File: src/rtl/trk_lock_ctrl.sv
// -----------------------------------------------------------------------------
// trk_lock_ctrl
//
// Sequencer for one B1 BOC tracking channel.
//  - Requests acquisition and holds the tracking datapath in reset until the
//    acquisition engine reports a code phase.
//  - Releases tracking reset on the clock where the local PRN generator phase
//    equals the acquired phase (or gives up after ALIGN_TMO cycles).
//  - Ignores lock decisions for PULLIN_EPOCHS epochs while the loops settle.
//  - Runs a prompt I/Q up/down lock detector once per PRN epoch. When the
//    counter is already empty and another bad epoch arrives, the channel drops
//    back to acquisition.
//
// Ports
//  rx_clk        in   system clock
//  rx_rst        in   synchronous active-high reset
//  rx_thr        in   unsigned |I| lock threshold, sampled with rx_prn_sop
//  rx_acq_suc    in   acquisition success pulse
//  rx_acq_phs    in   acquired code phase, valid with rx_acq_suc
//  rx_prn_phs    in   current phase of the tracking PRN generator
//  rx_prn_sop    in   PRN epoch start; prompt accumulations valid this cycle
//  rx_acc_pi     in   signed prompt I accumulation of the last epoch
//  rx_acc_pq     in   signed prompt Q accumulation of the last epoch
//  tx_trk_rst    out  reset to tracking datapath / loop filter
//  tx_acq_start  out  level request to the acquisition engine
//  tx_trk_lock   out  channel locked
//  tx_state      out  FSM state code (IDLE=0 ACQ=1 ALIGN=2 PULLIN=3 TRACK=4)
//
// All outputs are registered. The output flops are loaded from the decode of
// the next state, so they change on the same edge as tx_state.
// -----------------------------------------------------------------------------
module trk_lock_ctrl #(
    parameter int PRN_PHS_WIDTH = 12,
    parameter int ACC_WIDTH     = 24,
    parameter int PULLIN_EPOCHS = 200,
    parameter int LOCK_MAX      = 63,
    parameter int LOCK_ON       = 40,
    parameter int ALIGN_TMO     = 65535
) (
    input  logic                     rx_clk,
    input  logic                     rx_rst,
    input  logic [ACC_WIDTH-1:0]     rx_thr,
    input  logic                     rx_acq_suc,
    input  logic [PRN_PHS_WIDTH-1:0] rx_acq_phs,
    input  logic [PRN_PHS_WIDTH-1:0] rx_prn_phs,
    input  logic                     rx_prn_sop,
    input  logic [ACC_WIDTH-1:0]     rx_acc_pi,
    input  logic [ACC_WIDTH-1:0]     rx_acc_pq,
    output logic                     tx_trk_rst,
    output logic                     tx_acq_start,
    output logic                     tx_trk_lock,
    output logic [2:0]               tx_state
);

    typedef enum logic [2:0] {
        ST_IDLE   = 3'd0,
        ST_ACQ    = 3'd1,
        ST_ALIGN  = 3'd2,
        ST_PULLIN = 3'd3,
        ST_TRACK  = 3'd4
    } state_t;

    // Counter widths: each counter only has to reach its terminal value.
    localparam int TMO_W = (ALIGN_TMO > 1)     ? $clog2(ALIGN_TMO)     : 1;
    localparam int PE_W  = (PULLIN_EPOCHS > 1) ? $clog2(PULLIN_EPOCHS) : 1;
    localparam int LC_W  = $clog2(LOCK_MAX + 1);

    localparam logic [TMO_W-1:0] TMO_LAST = TMO_W'(ALIGN_TMO - 1);
    localparam logic [PE_W-1:0]  PE_LAST  = PE_W'(PULLIN_EPOCHS - 1);
    localparam logic [LC_W-1:0]  LC_MAX   = LC_W'(LOCK_MAX);
    localparam logic [LC_W-1:0]  LC_ON    = LC_W'(LOCK_ON);

    localparam logic [ACC_WIDTH-1:0] ACC_MIN = {1'b1, {(ACC_WIDTH-1){1'b0}}};
    localparam logic [ACC_WIDTH-1:0] ACC_MAX = {1'b0, {(ACC_WIDTH-1){1'b1}}};

    // |v| of a two's complement value. The most negative value has no
    // positive counterpart, so it is clamped to the largest positive one.
    function automatic logic [ACC_WIDTH-1:0] sat_abs(input logic [ACC_WIDTH-1:0] v);
        logic [ACC_WIDTH-1:0] r;
        if (v == ACC_MIN) begin
            r = ACC_MAX;
        end else if (v[ACC_WIDTH-1]) begin
            r = -v;
        end else begin
            r = v;
        end
        return r;
    endfunction

    state_t                   state_q, state_d;
    logic [PRN_PHS_WIDTH-1:0] phs_q, phs_d;
    logic [TMO_W-1:0]         tmo_q, tmo_d;
    logic [PE_W-1:0]          pe_q, pe_d;
    logic [LC_W-1:0]          lc_q, lc_d;
    logic                     trk_rst_q, trk_rst_d;
    logic                     acq_start_q, acq_start_d;
    logic                     lock_q, lock_d;

    logic [ACC_WIDTH-1:0]     abs_i;
    logic [ACC_WIDTH-1:0]     abs_q;
    logic                     epoch_good;

    assign abs_i      = sat_abs(rx_acc_pi);
    assign abs_q      = sat_abs(rx_acc_pq);
    assign epoch_good = (abs_i >= rx_thr) && (abs_i > abs_q);

    always_comb begin
        state_d = state_q;
        phs_d   = phs_q;
        tmo_d   = tmo_q;
        pe_d    = pe_q;
        lc_d    = lc_q;
        lock_d  = lock_q;

        case (state_q)
            ST_IDLE: begin
                state_d = ST_ACQ;
            end

            ST_ACQ: begin
                if (rx_acq_suc) begin
                    phs_d   = rx_acq_phs;
                    tmo_d   = '0;
                    state_d = ST_ALIGN;
                end
            end

            ST_ALIGN: begin
                tmo_d = tmo_q + TMO_W'(1);
                // Phase match is tested first so a match on the last
                // permitted cycle still proceeds to PULLIN.
                if (rx_prn_phs == phs_q) begin
                    pe_d    = '0;
                    state_d = ST_PULLIN;
                end else if (tmo_q == TMO_LAST) begin
                    state_d = ST_ACQ;
                end
            end

            ST_PULLIN: begin
                if (rx_prn_sop) begin
                    if (pe_q == PE_LAST) begin
                        lc_d    = '0;
                        state_d = ST_TRACK;
                    end else begin
                        pe_d = pe_q + PE_W'(1);
                    end
                end
            end

            ST_TRACK: begin
                if (rx_prn_sop) begin
                    if (epoch_good) begin
                        lc_d   = (lc_q == LC_MAX) ? lc_q : lc_q + LC_W'(1);
                        lock_d = (lc_d >= LC_ON);
                    end else if (lc_q == '0) begin
                        // Counter already empty: lock is lost.
                        lock_d  = 1'b0;
                        state_d = ST_ACQ;
                    end else begin
                        lc_d   = lc_q - LC_W'(1);
                        lock_d = (lc_d >= LC_ON);
                    end
                end
            end

            default: begin
                state_d = ST_IDLE;
            end
        endcase

        // Tracking runs only in PULLIN and TRACK; acquisition is requested
        // only while in ACQ.
        trk_rst_d   = !((state_d == ST_PULLIN) || (state_d == ST_TRACK));
        acq_start_d = (state_d == ST_ACQ);
    end

    always_ff @(posedge rx_clk) begin
        if (rx_rst) begin
            state_q     <= ST_IDLE;
            phs_q       <= '0;
            tmo_q       <= '0;
            pe_q        <= '0;
            lc_q        <= '0;
            trk_rst_q   <= 1'b1;
            acq_start_q <= 1'b0;
            lock_q      <= 1'b0;
        end else begin
            state_q     <= state_d;
            phs_q       <= phs_d;
            tmo_q       <= tmo_d;
            pe_q        <= pe_d;
            lc_q        <= lc_d;
            trk_rst_q   <= trk_rst_d;
            acq_start_q <= acq_start_d;
            lock_q      <= lock_d;
        end
    end

    assign tx_trk_rst   = trk_rst_q;
    assign tx_acq_start = acq_start_q;
    assign tx_trk_lock  = lock_q;
    assign tx_state     = state_q;

endmodule

File: config.mk
export PLATFORM = ihp-sg13g2
export DESIGN_NAME = trk_lock_ctrl
export DESIGN_NICKNAME = d
export VERILOG_FILES = /design/src/rtl/trk_lock_ctrl.sv
export SDC_FILE = /design/constraint.sdc
export NUM_CORES = 1
export LEC_CHECK = 0
export ABC_AREA = 1
export BUFFER_PORTS_ARGS = -buffer_cell sg13g2_buf_2
export CORE_MARGIN = 18
export CORE_UTILIZATION = 60
export DETAILED_ROUTE_END_ITERATION = 10
export GPL_ROUTABILITY_DRIVEN = 1
export HOLD_SLACK_MARGIN = 0.02
export PLACE_DENSITY = 0.83
export SKIP_CTS_REPAIR_TIMING = 1
export SKIP_LAST_GASP = 1
export SLEW_MARGIN = 20
export SYNTH_ARGS = -nofsm -noshare
export SYNTH_HDL_FRONTEND = slang
export SYNTH_SLANG_ARGS = --single-unit
File: constraint.sdc
create_clock -name rx_clk -period 5.6 [get_ports rx_clk]
set_input_delay 0.56 -clock rx_clk [delete_from_list [all_inputs] [get_ports rx_clk]]
set_output_delay 0.56 -clock rx_clk [all_outputs]
set_load 0.1 [all_outputs]
==> summary.log <==
[critical_path] critical path arrival 3.90 ns
[critical_path] required time at the worst-slack endpoint 5.71 ns
[final_layout] diode count 0
[timing] RSZ-0062 raised after global routing no
[critical_path] critical path endpoint category flip-flop
[hold_path] launch point of the worst hold path pe_q[2]$_SDFFE_PP0P_
[logic_synthesis] number of synthesized register bits 48
[global_route] GRT Total Usage 10.7%
[clock_network] total number of H-tree levels 3
[critical_path] Worst setup SP type input pin
[timing] Final Max Slew Viols 0
[hold_path] type of the tightest min-delay check flip-flop to flip-flop
[logic_synthesis] area share of the largest cell type after synthesis 26.3%
[final_layout] share of post-route cells with drive strength above 1 15.4%
[timing] final critical-path setup slack 1.82 ns
[clock_network] CTS tree done
[place] number of buffers inserted by port buffering 105
[final_layout] fin nets 1091
[clock_network] buffer cell driving the clock tree root sg13g2_buf_4
[die] Die Y-Extent 158 µm
[global_route] largest net degree at the start of global routing 9
[critical_path] most used cell, CP sg13g2_nand2_1
[drt] post-route DRC violation count 0
[run] count of max-cap constraint violations 0
[place] HPWL Detailed 16900 µm
[die] site row count 32
[timing] final setup TNS 0 ns
[logic_synthesis] Distinct cells, synth 32
[drt] Metal3 wire length 7030 µm
[place] pre-CTS worst setup slack 1.66 ns
[critical_path] CP Launch Point rx_acc_pq[0]
[logic_synthesis] most used standard cells in the synthesized netlist sg13g2_nand2_1 (183), sg13g2_inv_1 (128), sg13g2_nor2_1 (84)
[timing] number of max-fanout violations in the final report 0
[timing] slew at the pin closest to its max-slew limit 0.359 ns
[global_route] global-route wire length before repair 31700 µm
[final_layout] sequential cell area 0.00235 mm²
[logic_synthesis] netlist area before placement 0.00895 mm²
[timing] total count of hold-check failures in the final report 0
[pwr] P per Cell Area 80.0 mW/mm²
[final_layout] footprint of the multi-input gates 0.00565 mm²
[logic_synthesis] cell count after synthesis 825
[drt] detailed-router iteration count before antenna repair 7
[logic_synthesis] leading register cell type out of synthesis sg13g2_dfrbpq_1
[pwr] leakage component of the power 0.306 µW
[logic_synthesis] leading post-synthesis cells by cell area sg13g2_dfrbpq_1 (26%), sg13g2_nand2_1 (15%), sg13g2_inv_1 (7.8%)
[global_route] number of antenna violations at the first check in global routing 0
[drt] wire length reported by the detailed router 19600 µm
[timing] Final Cycle Share 67.6%
[die] Horiz. Die Dim 158 µm
[die] tap cell instance count 0
[timing] worst slew slack as a fraction of its limit 85.7%
[drt] Metal4 WL post-DR 1200 µm
[logic_synthesis] post-synthesis cell type with the largest combined area sg13g2_dfrbpq_1
[pwr] worst vdd ir 1.75 mV
[logic_synthesis] most frequent cell after synthesis sg13g2_nand2_1
[drt] Metal2 WL 11300 µm
[clock_network] Num CTS Buffers 9
[place] routability-driven placement congestion ratio 0.532
[clock_network] clock latency on the worst-skew pair 0.24 ns
[final_layout] Layout Utilization 70.4%
[critical_path] maximum fanout encountered on the critical timing path 8
[die] number of primary I/O pins 106
[timing] Layout Skew 0.00585 ns
[logic_synthesis] proportion of synthesized chip area in sequential cells 26.3%
[critical_path] slowest stage cell, crit path sg13g2_nor3_1
[die] Die Outline Area 0.0250 mm²
[critical_path] slowest cell delay on critical path 0.26 ns
[logic_synthesis] mean instance size in the synthesized netlist 10.8 µm²
[timing] crit path time final 3.78 ns
[clock_network] Sinks on Clock Net 48
[drt] via count normalized by instance count 5.74
[pwr] total power 827 µW
[die] starting density of the core 60.9%
[die] Placeable Area 0.0147 mm²
[timing] number of failing setup endpoints in the final timing report 0
[final_layout] area overhead of the layout relative to synthesis 15.5%
[logic_synthesis] synth warn 1
[clock_network] maximum clock path buffer count 2
[drt] count of routing violations after the opening detailed-route iteration 388
[timing] hold_ws 0.296 ns
[global_route] residual overflow from global routing 0
[critical_path] Setup Crit Path Kind input pin to flip-flop
[timing] maximum frequency from static timing analysis 264 MHz
[drt] count of nets left with antenna violations after detail routing 0
[drt] detailed-route wire length per cell 19.8 µm
[drt] total via count after detailed routing 5677
[clock_network] clock slew at the register clock pins of the worst setup and hold paths 0.05 ns
[critical_path] Critical R2R Launch tmo_q[0]$_SDFFE_PP0P_
[final_layout] layout filler cell count 809
[global_route] vias in the first global route 5445
[run_status] outcome finished clean
routing by layer:
layer	share of wire, %	up-vias	global-route usage, %
Metal1	-	2973	-
Metal2	58	2480	30.1
Metal5	0.036	-	0
Metal3	36	221	13.8
Metal4	6.2	3	0.919
area by class of cell:
cell class,instances,area share [%]
sequential,48,22.7
multi-input combinational,623,54.7
timing repair buffer,131,11.0
inverter,130,6.91
clock buffer,9,1.26
tie,48,3.37
worst max-delay path: cells and delay by family:
kind | cells | cell delay [ns]
compound gates | 2 | 0.17
buf+inv | 5 | 0.73
simple gates | 24 | 2.43
where the power goes:
group	internal, µW	total, µW	switching (µW)
clock network	59.0	131	71.6
logic	80.0	213	133
registers	478	483	5.46
path summary, 6_finish.rpt:
| path | endpoint | slack, ns | cells past startpoint |
|---|---|---|---|
| setup / recovery | lc_q[1]$_SDFFE_PP0P_ | 1.82 | 31 |
| hold / removal | pe_q[2]$_SDFFE_PP0P_ | 0.30 | 2 |
| setup reg to reg | tmo_q[15]$_SDFFE_PP0P_ | 3.33 | 13 |
| hold reg to reg | pe_q[2]$_SDFFE_PP0P_ | 0.30 | 2 |
stage by stage:
stage                     instance area, µm²  cells
after floorplan                         9290    872
after global placement                 10200    980
after detailed placement               10200    980
after CTS                              10300    989
after global routing                   10300    989
final                                  10300    989
flip-flops by register name, summed over array words and instances, names as in the netlist:
signal	cells
tmo_q	16
lc_q	6
tx_acq_start	1
tx_trk_rst	1
phs_q	12
tx_state	3
pe_q	8
tx_trk_lock	1
kinds of logic (layout without fill, tap and decap cells):
family	count (synthesis)	in the layout	synth area share, %
AND/OR/NAND/NOR	453	453	42.2
buffers and inverters	153	270	10.5
AO/OA/AOI/OAI	129	129	14.3
flip-flops	48	48	26.3
XOR/XNOR	41	41	6.65
other	1	48	0.0811
layout by cell type (no fill, tap or decap), drive strengths merged:
master / instances
nand2: 199
buf: 140
inv: 130
nor2: 92
a21oi: 59
nand3: 57
dfrbpq: 48
tiehi: 48
o21ai: 46
nor3: 31
xnor2: 28
nand2b: 22
nand4: 19
nor2b: 18
a22oi: 15
xor2: 13
a221oi: 8
nor4: 7
nand3b: 4
and3: 3
a21o: 1
and2: 1
Note: power is estimated with default switching activity, not from simulation.
